<file path="config.mk">
export PLATFORM = asap7
export DESIGN_NAME = key_conditioner
export DESIGN_NICKNAME = d
export VERILOG_FILES = /design/src/rtl/key_conditioner_pkg.sv /design/src/rtl/key_conditioner_tick_gen.sv /design/src/rtl/key_conditioner.sv
export SDC_FILE = /design/constraint.sdc
export NUM_CORES = 1
export LEC_CHECK = 0
export BUFFER_PORTS_ARGS = -buffer_cell BUFx3_ASAP7_75t_R
export CORE_MARGIN = 1
export CORE_UTILIZATION = 30
export CORNER = BC
export DETAILED_ROUTE_END_ITERATION = 6
export PLACE_DENSITY_LB_ADDON = 0.3
export SYNTH_ARGS = -nofsm -noshare
export SYNTH_HDL_FRONTEND = slang
export SYNTH_SLANG_ARGS = --single-unit
</file>
<file path="constraint.sdc">
# times in ps, capacitances in fF
create_clock -name clk -period 420 [get_ports clk]
set_input_delay 84 -clock clk [delete_from_list [all_inputs] [get_ports clk]]
set_output_delay 84 -clock clk [all_outputs]
set_load 0.5 [all_outputs]
</file>
<file path="src/rtl/key_conditioner_pkg.sv">
// Shared types and sizing for the push-button conditioner: channel state
// encoding, counter widths and the prescaler period helper.
package key_pkg;

  typedef enum logic [2:0] {
    IDLE     = 3'd0,
    PRESS_DB = 3'd1,
    HELD     = 3'd2,
    LONG     = 3'd3,
    REL_DB   = 3'd4
  } key_state_t;

  localparam int DB_W   = 8;
  localparam int HOLD_W = 16;

  function automatic int calc_tick_cyc(input int clk_hz, input int tick_us);
    return (clk_hz / 1000000) * tick_us;
  endfunction

endpackage

</file>
<file path="src/rtl/key_conditioner_tick_gen.sv">
// Shared prescaler: counts 0..TICK_CYC-1 and strobes tick on the last count,
// giving every key channel a common timing base.
module key_tick_gen #(
  parameter int TICK_CYC = 50000
) (
  input  logic clk,
  input  logic rst_n,
  output logic tick
);

  localparam int CW = (TICK_CYC > 1) ? $clog2(TICK_CYC) : 1;
  localparam logic [CW-1:0] LAST = CW'(TICK_CYC - 1);

  logic [CW-1:0] r_cnt;
  logic          w_tick;

  if (TICK_CYC < 2) begin : g_bad_tick
    $error("key_tick_gen: TICK_CYC must be at least 2");
  end

  assign w_tick = (r_cnt == LAST);
  assign tick   = w_tick;

  always_ff @(posedge clk or negedge rst_n) begin
    if (!rst_n) begin
      r_cnt <= '0;
    end else if (w_tick) begin
      r_cnt <= '0;
    end else begin
      r_cnt <= r_cnt + 1'b1;
    end
  end

endmodule

</file>
<file path="src/rtl/key_conditioner.sv">
// N-channel push-button conditioner: 2-FF sync, tick-based debounce, press/
// release/long pulses. Auto-repeat is built only with KEY_CONDITIONER_REPEAT_EN.
module key_conditioner
  import key_pkg::*;
#(
  parameter int NUM_KEYS       = 5,
  parameter int CLK_HZ         = 50000000,
  parameter int TICK_US        = 1000,
  parameter int DEBOUNCE_TICKS = 20,
  parameter int LONG_TICKS     = 1000,
  parameter int REPEAT_TICKS   = 100,
  parameter int ACTIVE_HIGH    = 1
) (
  input  logic                clk,
  input  logic                rst_n,
  input  logic                enable,
  input  logic [NUM_KEYS-1:0] key_in,
  output logic [NUM_KEYS-1:0] key_level,
  output logic [NUM_KEYS-1:0] key_press,
  output logic [NUM_KEYS-1:0] key_release,
  output logic [NUM_KEYS-1:0] key_long,
  output logic [NUM_KEYS-1:0] key_repeat,
  output logic                tick
);

  localparam int TICK_CYC = calc_tick_cyc(CLK_HZ, TICK_US);
  localparam logic [DB_W-1:0]     DB_LAST   = DB_W'(DEBOUNCE_TICKS - 1);
  localparam logic [HOLD_W-1:0]   LONG_LAST = HOLD_W'(LONG_TICKS - 1);
  localparam logic [NUM_KEYS-1:0] INV_MASK  = (ACTIVE_HIGH != 0) ? '0 : '1;
`ifdef KEY_CONDITIONER_REPEAT_EN
  localparam logic [HOLD_W-1:0]   REP_LAST  = HOLD_W'(REPEAT_TICKS - 1);
`endif

  if (DEBOUNCE_TICKS < 1 || DEBOUNCE_TICKS > 255) begin : g_bad_db
    $error("key_conditioner: DEBOUNCE_TICKS must be 1..255");
  end
  if (LONG_TICKS < 1 || LONG_TICKS > 65535) begin : g_bad_long
    $error("key_conditioner: LONG_TICKS must be 1..65535");
  end
  if (REPEAT_TICKS < 1 || REPEAT_TICKS > 65535) begin : g_bad_rep
    $error("key_conditioner: REPEAT_TICKS must be 1..65535");
  end

  function automatic logic [HOLD_W-1:0] sat_inc(input logic [HOLD_W-1:0] v);
    return (v == '1) ? v : v + 1'b1;
  endfunction

  logic                w_tick;
  logic [NUM_KEYS-1:0] r_sync_p0;
  logic [NUM_KEYS-1:0] r_sync_p1;
  logic [NUM_KEYS-1:0] w_s;

  key_tick_gen #(
    .TICK_CYC (TICK_CYC)
  ) u_tick_gen (
    .clk   (clk),
    .rst_n (rst_n),
    .tick  (w_tick)
  );

  assign tick = w_tick;

  // p0/p1: metastability synchroniser, polarity normalised so 1 = pressed
  always_ff @(posedge clk or negedge rst_n) begin
    if (!rst_n) begin
      r_sync_p0 <= '0;
      r_sync_p1 <= '0;
    end else begin
      r_sync_p0 <= key_in;
      r_sync_p1 <= r_sync_p0;
    end
  end

  assign w_s = r_sync_p1 ^ INV_MASK;

  for (genvar g = 0; g < NUM_KEYS; g++) begin : g_ch
    key_state_t        r_state;
    key_state_t        w_state_nx;
    logic [DB_W-1:0]   r_db;
    logic [DB_W-1:0]   w_db_nx;
    logic [HOLD_W-1:0] r_hold;
    logic [HOLD_W-1:0] w_hold_nx;
    logic              r_from_long;
    logic              w_from_long_nx;
    logic              r_level;
    logic              r_press;
    logic              r_release;
    logic              r_long;
    logic              w_level_nx;
    logic              w_press_ev;
    logic              w_release_ev;
    logic              w_long_ev;
    logic              w_s_ch;
`ifdef KEY_CONDITIONER_REPEAT_EN
    logic              r_repeat;
    logic              w_repeat_ev;
`endif

    assign w_s_ch = w_s[g];

    always_ff @(posedge clk or negedge rst_n) begin
      if (!rst_n) begin
        r_state     <= IDLE;
        r_db        <= '0;
        r_hold      <= '0;
        r_from_long <= 1'b0;
        r_level     <= 1'b0;
        r_press     <= 1'b0;
        r_release   <= 1'b0;
        r_long      <= 1'b0;
`ifdef KEY_CONDITIONER_REPEAT_EN
        r_repeat    <= 1'b0;
`endif
      end else begin
        r_state     <= w_state_nx;
        r_db        <= w_db_nx;
        r_hold      <= w_hold_nx;
        r_from_long <= w_from_long_nx;
        r_level     <= w_level_nx;
        r_press     <= enable & w_press_ev;
        r_release   <= enable & w_release_ev;
        r_long      <= enable & w_long_ev;
`ifdef KEY_CONDITIONER_REPEAT_EN
        r_repeat    <= enable & w_repeat_ev;
`endif
      end
    end

    always_comb begin
      w_state_nx     = r_state;
      w_db_nx        = r_db;
      w_hold_nx      = r_hold;
      w_from_long_nx = r_from_long;
      case (r_state)
        IDLE: begin
          if (w_s_ch) begin
            w_state_nx = PRESS_DB;
            w_db_nx    = '0;
          end
        end
        PRESS_DB: begin
          if (!w_s_ch) begin
            w_state_nx = IDLE;
          end else if (w_tick) begin
            if (r_db >= DB_LAST) begin
              w_state_nx     = HELD;
              w_hold_nx      = '0;
              w_from_long_nx = 1'b0;
            end else begin
              w_db_nx = r_db + 1'b1;
            end
          end
        end
        HELD: begin
          if (!w_s_ch) begin
            w_state_nx     = REL_DB;
            w_db_nx        = '0;
            w_from_long_nx = 1'b0;
          end else if (w_tick) begin
            if (r_hold >= LONG_LAST) begin
              w_state_nx = LONG;
              w_hold_nx  = '0;
            end else begin
              w_hold_nx = sat_inc(r_hold);
            end
          end
        end
        LONG: begin
          if (!w_s_ch) begin
            w_state_nx     = REL_DB;
            w_db_nx        = '0;
            w_from_long_nx = 1'b1;
          end
`ifdef KEY_CONDITIONER_REPEAT_EN
          else if (w_tick) begin
            w_hold_nx = (r_hold >= REP_LAST) ? '0 : sat_inc(r_hold);
          end
`endif
        end
        REL_DB: begin
          // A bounce back to pressed resumes where the hold left off
          if (w_s_ch) begin
            w_state_nx = r_from_long ? LONG : HELD;
          end else if (w_tick) begin
            if (r_db >= DB_LAST) begin
              w_state_nx = IDLE;
            end else begin
              w_db_nx = r_db + 1'b1;
            end
          end
        end
        default: w_state_nx = IDLE;
      endcase
    end

    always_comb begin
      w_press_ev   = (r_state == PRESS_DB) && (w_state_nx == HELD);
      w_release_ev = (r_state == REL_DB)   && (w_state_nx == IDLE);
      w_long_ev    = (r_state == HELD)     && (w_state_nx == LONG);
      w_level_nx   = (w_state_nx == HELD) || (w_state_nx == LONG) ||
                     (w_state_nx == REL_DB);
`ifdef KEY_CONDITIONER_REPEAT_EN
      w_repeat_ev  = w_long_ev ||
                     ((r_state == LONG) && (w_state_nx == LONG) && w_tick &&
                      (r_hold >= REP_LAST));
`endif
    end

    assign key_level[g]   = r_level;
    assign key_press[g]   = r_press;
    assign key_release[g] = r_release;
    assign key_long[g]    = r_long;
`ifdef KEY_CONDITIONER_REPEAT_EN
    assign key_repeat[g]  = r_repeat;
`endif
  end

`ifndef KEY_CONDITIONER_REPEAT_EN
  assign key_repeat = '0;
`endif

endmodule
</file>
==> results of run 1 <==
==> worst register-to-register path, stage by stage, from the launching register on <==
cell and delay (ps):
DFFASRHQNx1 54, OR4x1 39, OR4x1 41, OR3x1 33
BUFx3 34, OR3x2 47, AO21x1 35, OA211x2 36
==> metal layers <==
| layer | GRT usage (%) | vias to the layer above | wire length, µm |
|---|---|---|---|
| M4 | 1.56 | 44 | 121 |
| M6 | 0 | 0 | 0 |
| M1 | - | 3047 | - |
| M7 | 0 | - | 0 |
| M2 | 12.9 | 4663 | 907 |
| M3 | 11.0 | 279 | 1090 |
| M5 | 1.31 | 0 | 40 |
==> synthesized netlist by cell type <==
library cell	count
NOR3x1	1
OAI21x1	23
BUFx3	5
AO221x1	6
OA22x2	1
OR2x2	21
AND5x1	5
BUFx6f	4
OAI22x1	3
OR3x2	2
BUFx2	45
OR5x1	17
NOR2x1	27
AO22x1	3
INVx1	84
OA31x2	1
DFFASRHQNx1	156
OA211x2	22
AND3x1	58
AO32x1	5
AOI22x1	3
NAND2x1	33
AOI211x1	5
AO21x2	1
TIEHIx1	1
INVx2	1
AND2x2	53
AOI21x1	25
XOR2x2	31
AO21x1	48
XNOR2x2	6
OA21x2	19
TIELOx1	1
OR3x1	47
AND4x1	22
AND3x2	1
OR4x1	45
==> path summary, 6_finish.rpt <==
check | from | to | slack, ps | depth (start not counted)
hold reg to reg | r_sync_p0[2] | r_sync_p1[2] | 30 | 1
max in group asynchronous | rst_n | g_ch[3].r_db[3] | 285 | 2
setup reg to reg | u_tick_gen.r_cnt[0] | g_ch[1].r_hold[2] | 94 | 7
setup / recovery | u_tick_gen.r_cnt[0] | tick | 54 | 5
hold / removal | key_in[4] | r_sync_p0[4] | 17 | 1
min in group asynchronous | rst_n | g_ch[1].r_hold[7] | 31 | 1
==> per-stage QoR <==
stage | setup WS [ps] | std cells | hold slack [ps] | util (%) | power [mW]
floorplan | 143 | 990 | 30.8 | - | 0.417
global placement | 103 | 1117 | 31.0 | 32.9 | 0.434
detailed placement | 99.9 | 1117 | 31.3 | 32.9 | 0.434
CTS | 53.0 | 1146 | 15.0 | 34.1 | 0.955
global route | 43.8 | 1146 | 13.4 | 34.1 | 0.979
finish | 54.2 | 1146 | 17.1 | 34.1 | 0.946
==> layout make-up <==
| type | instances | area, µm² | share of cell area [%] |
|---|---|---|---|
| Inverter | 85 | 3.73 | 2.72 |
| Tap cell | 148 | 4.32 | 3.15 |
| Clock inverter | 5 | 0.379 | 0.276 |
| Tie cell | 161 | 7.04 | 5.13 |
| Multi-Input combinational cell | 534 | 55.1 | 40.1 |
| Timing Repair Buffer | 33 | 2.95 | 2.15 |
| Sequential cell | 156 | 59.1 | 43.1 |
| Clock buffer | 24 | 4.56 | 3.33 |
==> report_power, final <==
group          internal, mW  switching (mW)  total (mW)
Sequential            0.332          0.0148       0.347
Clock                 0.306           0.212       0.518
Combinational        0.0257          0.0542      0.0799
Total                 0.664           0.281       0.946
==> cell usage in the layout (no fill, tap or decap), drive strengths merged, types with 5 or more instances in the layout <==
master | netlist | routed
OAI21 | 23 | 23
AND3 | 59 | 59
AOI211 | 5 | 5
OA211 | 22 | 22
OR4 | 45 | 45
INV | 85 | 90
XOR2 | 31 | 31
OR5 | 17 | 17
OR3 | 49 | 49
AOI21 | 25 | 25
NOR2 | 27 | 27
AND5 | 5 | 5
TIEHI | 1 | 156
BUF | 54 | 57
OA21 | 19 | 19
AND2 | 53 | 53
AND4 | 22 | 22
AO21 | 49 | 49
NAND2 | 33 | 33
AO32 | 5 | 5
OR2 | 21 | 21
TIELO | 1 | 5
XNOR2 | 6 | 6
DFFASRHQN | 156 | 156
AO221 | 6 | 6
==> cell families after synthesis <==
family / synth area share, %
other cells: 0.0715
flops: 48.3
buf+inv: 6.57
simple gates: 25.2
xor+xnor: 4.85
compound gates: 15.0
==> registers in the layout, summed over array words and instances (netlist names), 15 cells and up <==
name	count
g_ch.r_hold	50
u_tick_gen.r_cnt	16
g_ch.r_state	15
g_ch.r_db	40
==> flow_metrics.tcl, run 1 <==
set metrics [dict create \
    grt_max_degree 55 \
    io_pins 34 \
    crit_top_cell "OR4x1" \
    final_antenna_net_count 0 \
    clock-root-buffer "BUFx4" \
    crit_fanout 14 \
    max_freq_mhz 2730 \
    yosys_register_bits 156 \
    synthCells 831 \
    path_buf_inv 2 \
    synth_top_area_share_pct 48.3 \
    first_iter_violations 238 \
    slew_violations 0 \
    avgSynthCellArea_um2 0.147 \
    die-area_um2 493 \
    slowest_delay_ps 54 \
    via_per_inst 7.01 \
    drtPass1Iterations 4 \
    num_vias 8033 \
    cts_setup_buffers 0 \
    dp_hpwl_um 1490 \
    cts_max_level 4 \
    core_area_um2 402 \
    synth.area.top_cells "DFFASRHQNx1 48%, AND3x1 4.1%, XOR2x2 4.1%" \
    cpMaxStageDelayCell "DFFASRHQNx1" \
    grt_pass1_wl_um 3510 \
    wire_per_inst_um 1.89 \
    grt_overflow_total 0 \
    hold_buffers 0 \
    yosysSeqAreaShare_pct 48.3 \
    drt-total-wl_um 2160 \
    fin_setup_tns_ps 0 \
    die_h_um 22.2 \
    ys_warn_count 1 \
    drc_errors 0 \
    status "finished, final reports clean" \
    syn_to_final_growth_pct 12.1 \
    endpoint_kind "output port" \
    crit_family "simple AND/OR/NAND/NOR gates" \
    arrival_ps 282 \
    start_util_pct 30.4 \
    cts.path.max_buffers 2 \
    antenna_cells 0 \
    synth_top_area_cell "DFFASRHQNx1" \
    final-setup-viol-count 0 \
    power_leakage_nw 64.0 \
    crit_path_cell_trace "OR4x1, OR4x1, OR3x1, INVx2, BUFx3" \
    vdd_drop_max_mv 2.64 \
    hold_viol 0 \
    min_path_type "input pin to flip-flop" \
    design_area_um2 137 \
    clock-sinks 156 \
    clkLatencyLatePin_ps 64 \
    rsz0062_at_grt "false" \
    criticalPathCategory "flip-flop to output port" \
    cts_resized 0 \
    nFillCells 1903 \
    period_needed_ps 366 \
    period_share_pct 87.1 \
    power.density_nw_per_um2 6890 \
    worst_slew_pin_slew_ps 132 \
    clk_pin_slew_ps 13 \
    cap_violations 0 \
    startpoint_type "flip-flop" \
    grtUsageTotal_pct 5.47 \
    die_w_um 22.2 \
    nNetsFinal 996 \
    numCtsBuffers 17 \
    grt_pass1_vias 7193 \
    finalClockSkew_ps 4.25 \
    port_buffers 28 \
    cts_tree "built" \
    placed_cell_area_um2 132 \
    slew_headroom_pct 58.7 \
    drive_above_1_share_pct 22.1 \
    synth_cell_types 37 \
    required_ps 336 \
    place_congestion 0.542 \
    synth_area_um2 122 \
    row_count 74 \
]
(Power assumes the default switching activity.)
==> run 2, diff against run 1 <==
--- a/config.mk
+++ b/config.mk
@@ -5,6 +5,7 @@
 export SDC_FILE = /design/constraint.sdc
 export NUM_CORES = 1
 export LEC_CHECK = 0
+export ABC_AREA = 1
 export BUFFER_PORTS_ARGS = -buffer_cell BUFx3_ASAP7_75t_R
 export CORE_MARGIN = 1
 export CORE_UTILIZATION = 30
==> flow_metrics.tcl, run 2 <==
set metrics [dict create \
    status "finished, final reports clean" \
    worst_slew_pin_slew_ps 198 \
    numCtsBuffers 17 \
    finalClockSkew_ps 4.69 \
    criticalPathCategory "flip-flop to output port" \
    cap_violations 0 \
    slew_headroom_pct 38.2 \
    io_pins 34 \
    top_register "g_ch.r_hold" \
    cts_max_level 4 \
    die_h_um 22.8 \
    synth_area_um2 130 \
    start_util_pct 30.5 \
    p_int_mw 0.764 \
    row_count 76 \
    crit_path_end "tick" \
    endpoint_kind "output port" \
    arrival_ps 226 \
    cts_tree "built" \
    startpoint_type "flip-flop" \
    reg2reg_depth 8 \
    clock-sinks 156 \
    yosysMostFrequentCell "DFFASRHQNx1" \
    r2r_start "u_tick_gen.r_cnt[0]" \
    async_flop_share_pct 100 \
    placed_cell_area_um2 140 \
    hold_viol 0 \
    port_buffers 28 \
    drt-total-wl_um 2020 \
    cts_resized 0 \
    synth_top_area_share_pct 45.6 \
    syn_to_final_growth_pct 12.1 \
    whs_ps 16.2 \
    synth.top_cells.by_count "156 x DFFASRHQNx1, 140 x INVx1, 119 x NOR2x1" \
    core_area_um2 426 \
    design_area_um2 145 \
    final_cell_mix "156 x DFFASRHQNx1, 156 x TIEHIx1, 140 x INVx1" \
    m3_length_um 993 \
    grt_overflow_total 0 \
    period_needed_ps 310 \
    switchingPower_mw 0.332 \
    die_w_um 22.8 \
    wl_m4_um 118 \
    final-setup-viol-count 0 \
    drive_above_1_share_pct 18.1 \
    drt-m2-wl_um 876 \
    synth.area.top_cells "DFFASRHQNx1 46%, NOR2x1 8.0%, AO21x1 6.1%" \
    slew_violations 0 \
    clkLatencyLatePin_ps 65 \
    power_leakage_nw 69.5 \
    avgSynthCellArea_um2 0.137 \
    pwr-share-clk_pct 50.7 \
    via_per_inst 6.19 \
    grt_max_degree 73 \
    synth_cell_types 35 \
    vdd_drop_max_mv 3.62 \
    r2r-end "g_ch[0].r_hold[9]" \
    cts.path.max_buffers 2 \
    period_share_pct 73.7 \
    drc_errors 0 \
    comb_power_share_pct 13.6 \
    final_antenna_net_count 0 \
    swShare_pct 30.3 \
    crit_fanout 15 \
    r2r_setup_slack_ps 151 \
    worstSetupStartpoint "u_tick_gen.r_cnt[0]" \
    grt_pass1_wl_um 3380 \
    yosys_register_bits 156 \
    place_congestion 0.536 \
    num_vias 7881 \
    clk_pin_slew_ps 13 \
    die-area_um2 519 \
    power.density_nw_per_um2 7540 \
    min_path_type "input pin to flip-flop" \
    grt_pass1_vias 7195 \
    ys_warn_count 1 \
    rsz0062_at_grt "false" \
    max_freq_mhz 3230 \
    p_seq_share_pct 35.7 \
    fin_setup_tns_ps 0 \
    first_iter_violations 208 \
    largest_register_ffs 50 \
    ys.flop_type "DFFASRHQNx1" \
    hold_buffers 0 \
    yosysSeqAreaShare_pct 45.6 \
    drtPass1Iterations 4 \
    min-delay-start "key_in[3]" \
    antenna_cells 0 \
    required_ps 336 \
    reg_top3 "g_ch.r_hold x50, g_ch.r_db x40, u_tick_gen.r_cnt x16" \
    grtUsageTotal_pct 4.97 \
    clock-root-buffer "BUFx4" \
    synthCells 949 \
    synth_top_area_cell "DFFASRHQNx1" \
    dp_hpwl_um 1440 \
    nNetsFinal 1117 \
    cts_setup_buffers 0 \
    p_total_mw 1.10 \
    wire_per_inst_um 1.59 \
]
-- run 2: cell types whose count changed after synthesis, sizes merged, moves of 11 or more --
cell   previous run  this run
AND2             53        64
AND4             22        11
AO21             49        92
INV              85       144
NAND2            33        76
NOR2             27       123
OA211            22         3
OAI21            23        39
OR2              21         6
OR3              49         2
OR4              45         6
OR5              17         6
-- run 2: kinds of logic (layout without fill, tap and decap cells) --
logic type	count (synthesis)	in the layout	share of synthesized area [%]
flops	156	156	45.6
other cells	2	161	0.0675
simple gates	374	374	26.8
compound gates	187	187	14.9
xor+xnor	38	38	4.70
buf+inv	192	205	7.90
-- run 2: area by class of cell --
class	instances	area (µm²)
Clock buffer	24	4.84
Multi-Input combinational cell	599	60.1
Timing Repair Buffer	30	2.74
Fill cell	2027	280
Inverter	144	6.36
Tap cell	152	4.43
Tie cell	161	7.04
Clock inverter	7	0.583
Sequential cell	156	59.1
-- run 2: how the worst min path moves through the flow --
stage,to,slack [ps],cells past startpoint
6_report,r_sync_p0[3],16,1
5_1_grt,r_sync_p0[0],11,1
4_1_cts,r_sync_p0[3],13,1
3_5_place_dp,r_sync_p1[3],31,1
3_3_place_gp,r_sync_p1[3],31,1
2_1_floorplan,r_sync_p1[0],31,1
-- run 2: power groups by stage --
stage,sequential [mW],combinational [mW],clock [mW]
global route,0.393,0.158,0.586
finish,0.391,0.149,0.555
detailed placement,0.400,0.149,0
floorplan,0.397,0.130,0
CTS,0.392,0.150,0.568
global placement,0.399,0.149,0
-- run 2: routing by layer --
layer | vias up | GRT usage (%) | share of wire, %
M5 | 0 | 1.32 | 1.6
M3 | 216 | 9.51 | 49
M7 | - | 0 | 0
M6 | 0 | 0 | 0
M1 | 3167 | - | -
M4 | 32 | 1.59 | 5.8
M2 | 4466 | 12.0 | 43
-- run 2: metrics by stage --
step,util (%),std cells,worst slack [ps]
floorplan,-,1108,195
global placement,32.9,1242,159
detailed placement,32.9,1242,156
CTS,34.1,1273,106
global route,34.1,1273,98.0
finish,34.1,1273,110
-- run 2: critical path: stages, from the launching register on --
cell	delay, ps
DFFASRHQNx1	53
NOR2x2	19
AND2x4	20
NAND2x1	13
NOR2x2	30
BUFx3	24
==> run 3, diff against run 2 <==
==> constraint.sdc (replaced) <==
# times in ps, capacitances in fF
create_clock -name clk -period 317 [get_ports clk]
set_input_delay 63.4 -clock clk [delete_from_list [all_inputs] [get_ports clk]]
set_output_delay 63.4 -clock clk [all_outputs]
set_load 0.5 [all_outputs]
==> flow_metrics.tcl, run 3 (synthesis results as in run 2) <==
set metrics [dict create \
    status "finished, final reports clean" \
    reg2reg_depth 6 \
    r2r_setup_slack_ps 59 \
    required_ps 254 \
    grtUsageTotal_pct 5.04 \
    hold_viol 0 \
    cap_violations 0 \
    min_path_type "input pin to asynchronous set/reset pin" \
    nNetsFinal 1127 \
    core_area_um2 426 \
    startpoint_type "flip-flop" \
    grt_max_degree 42 \
    r2r-end "g_ch[2].r_hold[6]" \
    grt_pass1_vias 7288 \
    r2r_start "u_tick_gen.r_cnt[6]" \
    num_vias 7880 \
    clkLatencyLatePin_ps 65 \
    drt-total-wl_um 2010 \
    criticalPathCategory "flip-flop to output port" \
    row_count 76 \
    power_leakage_nw 70.1 \
    arrival_ps 226 \
    design_area_um2 146 \
    grt_overflow_total 0 \
    die-area_um2 519 \
    power.density_nw_per_um2 9950 \
    clk_pin_slew_ps 13 \
    port_buffers 28 \
    fin_setup_tns_ps 0 \
    start_util_pct 30.5 \
    cts.path.max_buffers 2 \
    vdd_drop_max_mv 3.67 \
    die_w_um 22.8 \
    numCtsBuffers 17 \
    drive_above_1_share_pct 18.8 \
    endpoint_kind "output port" \
    period_share_pct 91.3 \
    cts_resized 0 \
    placed_cell_area_um2 140 \
    nFillCells 2027 \
    slew_violations 0 \
    die_h_um 22.8 \
    cts_max_level 4 \
    place_congestion 0.540 \
    clock-root-buffer "BUFx4" \
    finalClockSkew_ps 5.03 \
    final_antenna_net_count 0 \
    grt_pass1_wl_um 3430 \
    final-setup-viol-count 0 \
    final_cell_mix "156 x DFFASRHQNx1, 156 x TIEHIx1, 140 x INVx1" \
    clock-sinks 156 \
    period_needed_ps 290 \
    crit_fanout 15 \
    io_pins 34 \
    worstSetupStartpoint "u_tick_gen.r_cnt[0]" \
    cts_tree "built" \
    via_per_inst 6.14 \
    wire_per_inst_um 1.57 \
    slew_headroom_pct 61.0 \
    max_freq_mhz 3450 \
    final_util_pct 34.3 \
    drc_errors 0 \
    antenna_cells 0 \
    drtPass1Iterations 3 \
    rsz0062_at_grt "false" \
    largest_register_ffs 50 \
    reg_top3 "g_ch.r_hold x50, g_ch.r_db x40, u_tick_gen.r_cnt x16" \
    top_register "g_ch.r_hold" \
    syn_to_final_growth_pct 12.7 \
    first_iter_violations 232 \
    dp_hpwl_um 1460 \
    worst_slew_pin_slew_ps 125 \
    crit_path_end "tick" \
]
run 3: cell types whose count changed in the layout (fill, tap and decap cells not counted), sizes merged:
cell  before  now
BUF       54   64
run 3: power by group:
group / switching [mW] / internal (mW)
clock network: 0.292 / 0.444
registers: 0.0255 / 0.494
logic: 0.120 / 0.0781
total: 0.438 / 1.02
run 3: repair_timing:
item / CTS / global route
endpoints found under the hold margin: 5 / 0
hold buffers: 5 / 0
setup buffers: 0 / 0
run 3: final cells by class:
type / instances / area [µm²] / share of cell area [%]
flip-flops and latches: 156 / 59.1 / 40.5
inverters: 144 / 6.36 / 4.35
repair buffers: 40 / 3.48 / 2.39
well taps: 152 / 4.43 / 3.03
tie cells: 161 / 7.04 / 4.82
clock buffers: 24 / 4.88 / 3.34
clock inverters: 7 / 0.583 / 0.399
multi-input cells: 599 / 60.1 / 41.2
run 3: critical path: stages (launching register included):
cell	delay (ps)
DFFASRHQNx1	53
NOR2x2	19
AND2x4	20
NAND2x1	13
NOR2x2	29
BUFx3	24
run 3: how the worst min path moves through the flow:
stage                             from                end
after floorplan           r_sync_p0[0]       r_sync_p1[0]
after global placement    r_sync_p0[2]       r_sync_p1[2]
after detailed placement  r_sync_p0[2]       r_sync_p1[2]
after CTS                    key_in[0]       r_sync_p0[0]
after global routing             rst_n  g_ch[4].r_hold[5]
final                            rst_n  g_ch[4].r_hold[5]
run 3: per-layer routing:
metal,up-vias,global-route usage (%),wire [µm]
M2,4439,12.2,893
M7,-,0,0
M3,215,9.67,983
M5,0,1.14,32
M1,3187,-,-
M4,39,1.71,99
M6,0,0,0
run 3: through the flow:
stage	setup WS, ps	hold slack (ps)	total power, mW	instances
floorplan	91.6	30.8	0.698	1108
global placement	66.9	31.3	0.727	1247
detailed placement	63.7	31.5	0.727	1247
CTS	24.7	4.84	1.47	1283
global route	14.9	2.22	1.51	1283
finish	27.5	6.65	1.45	1283
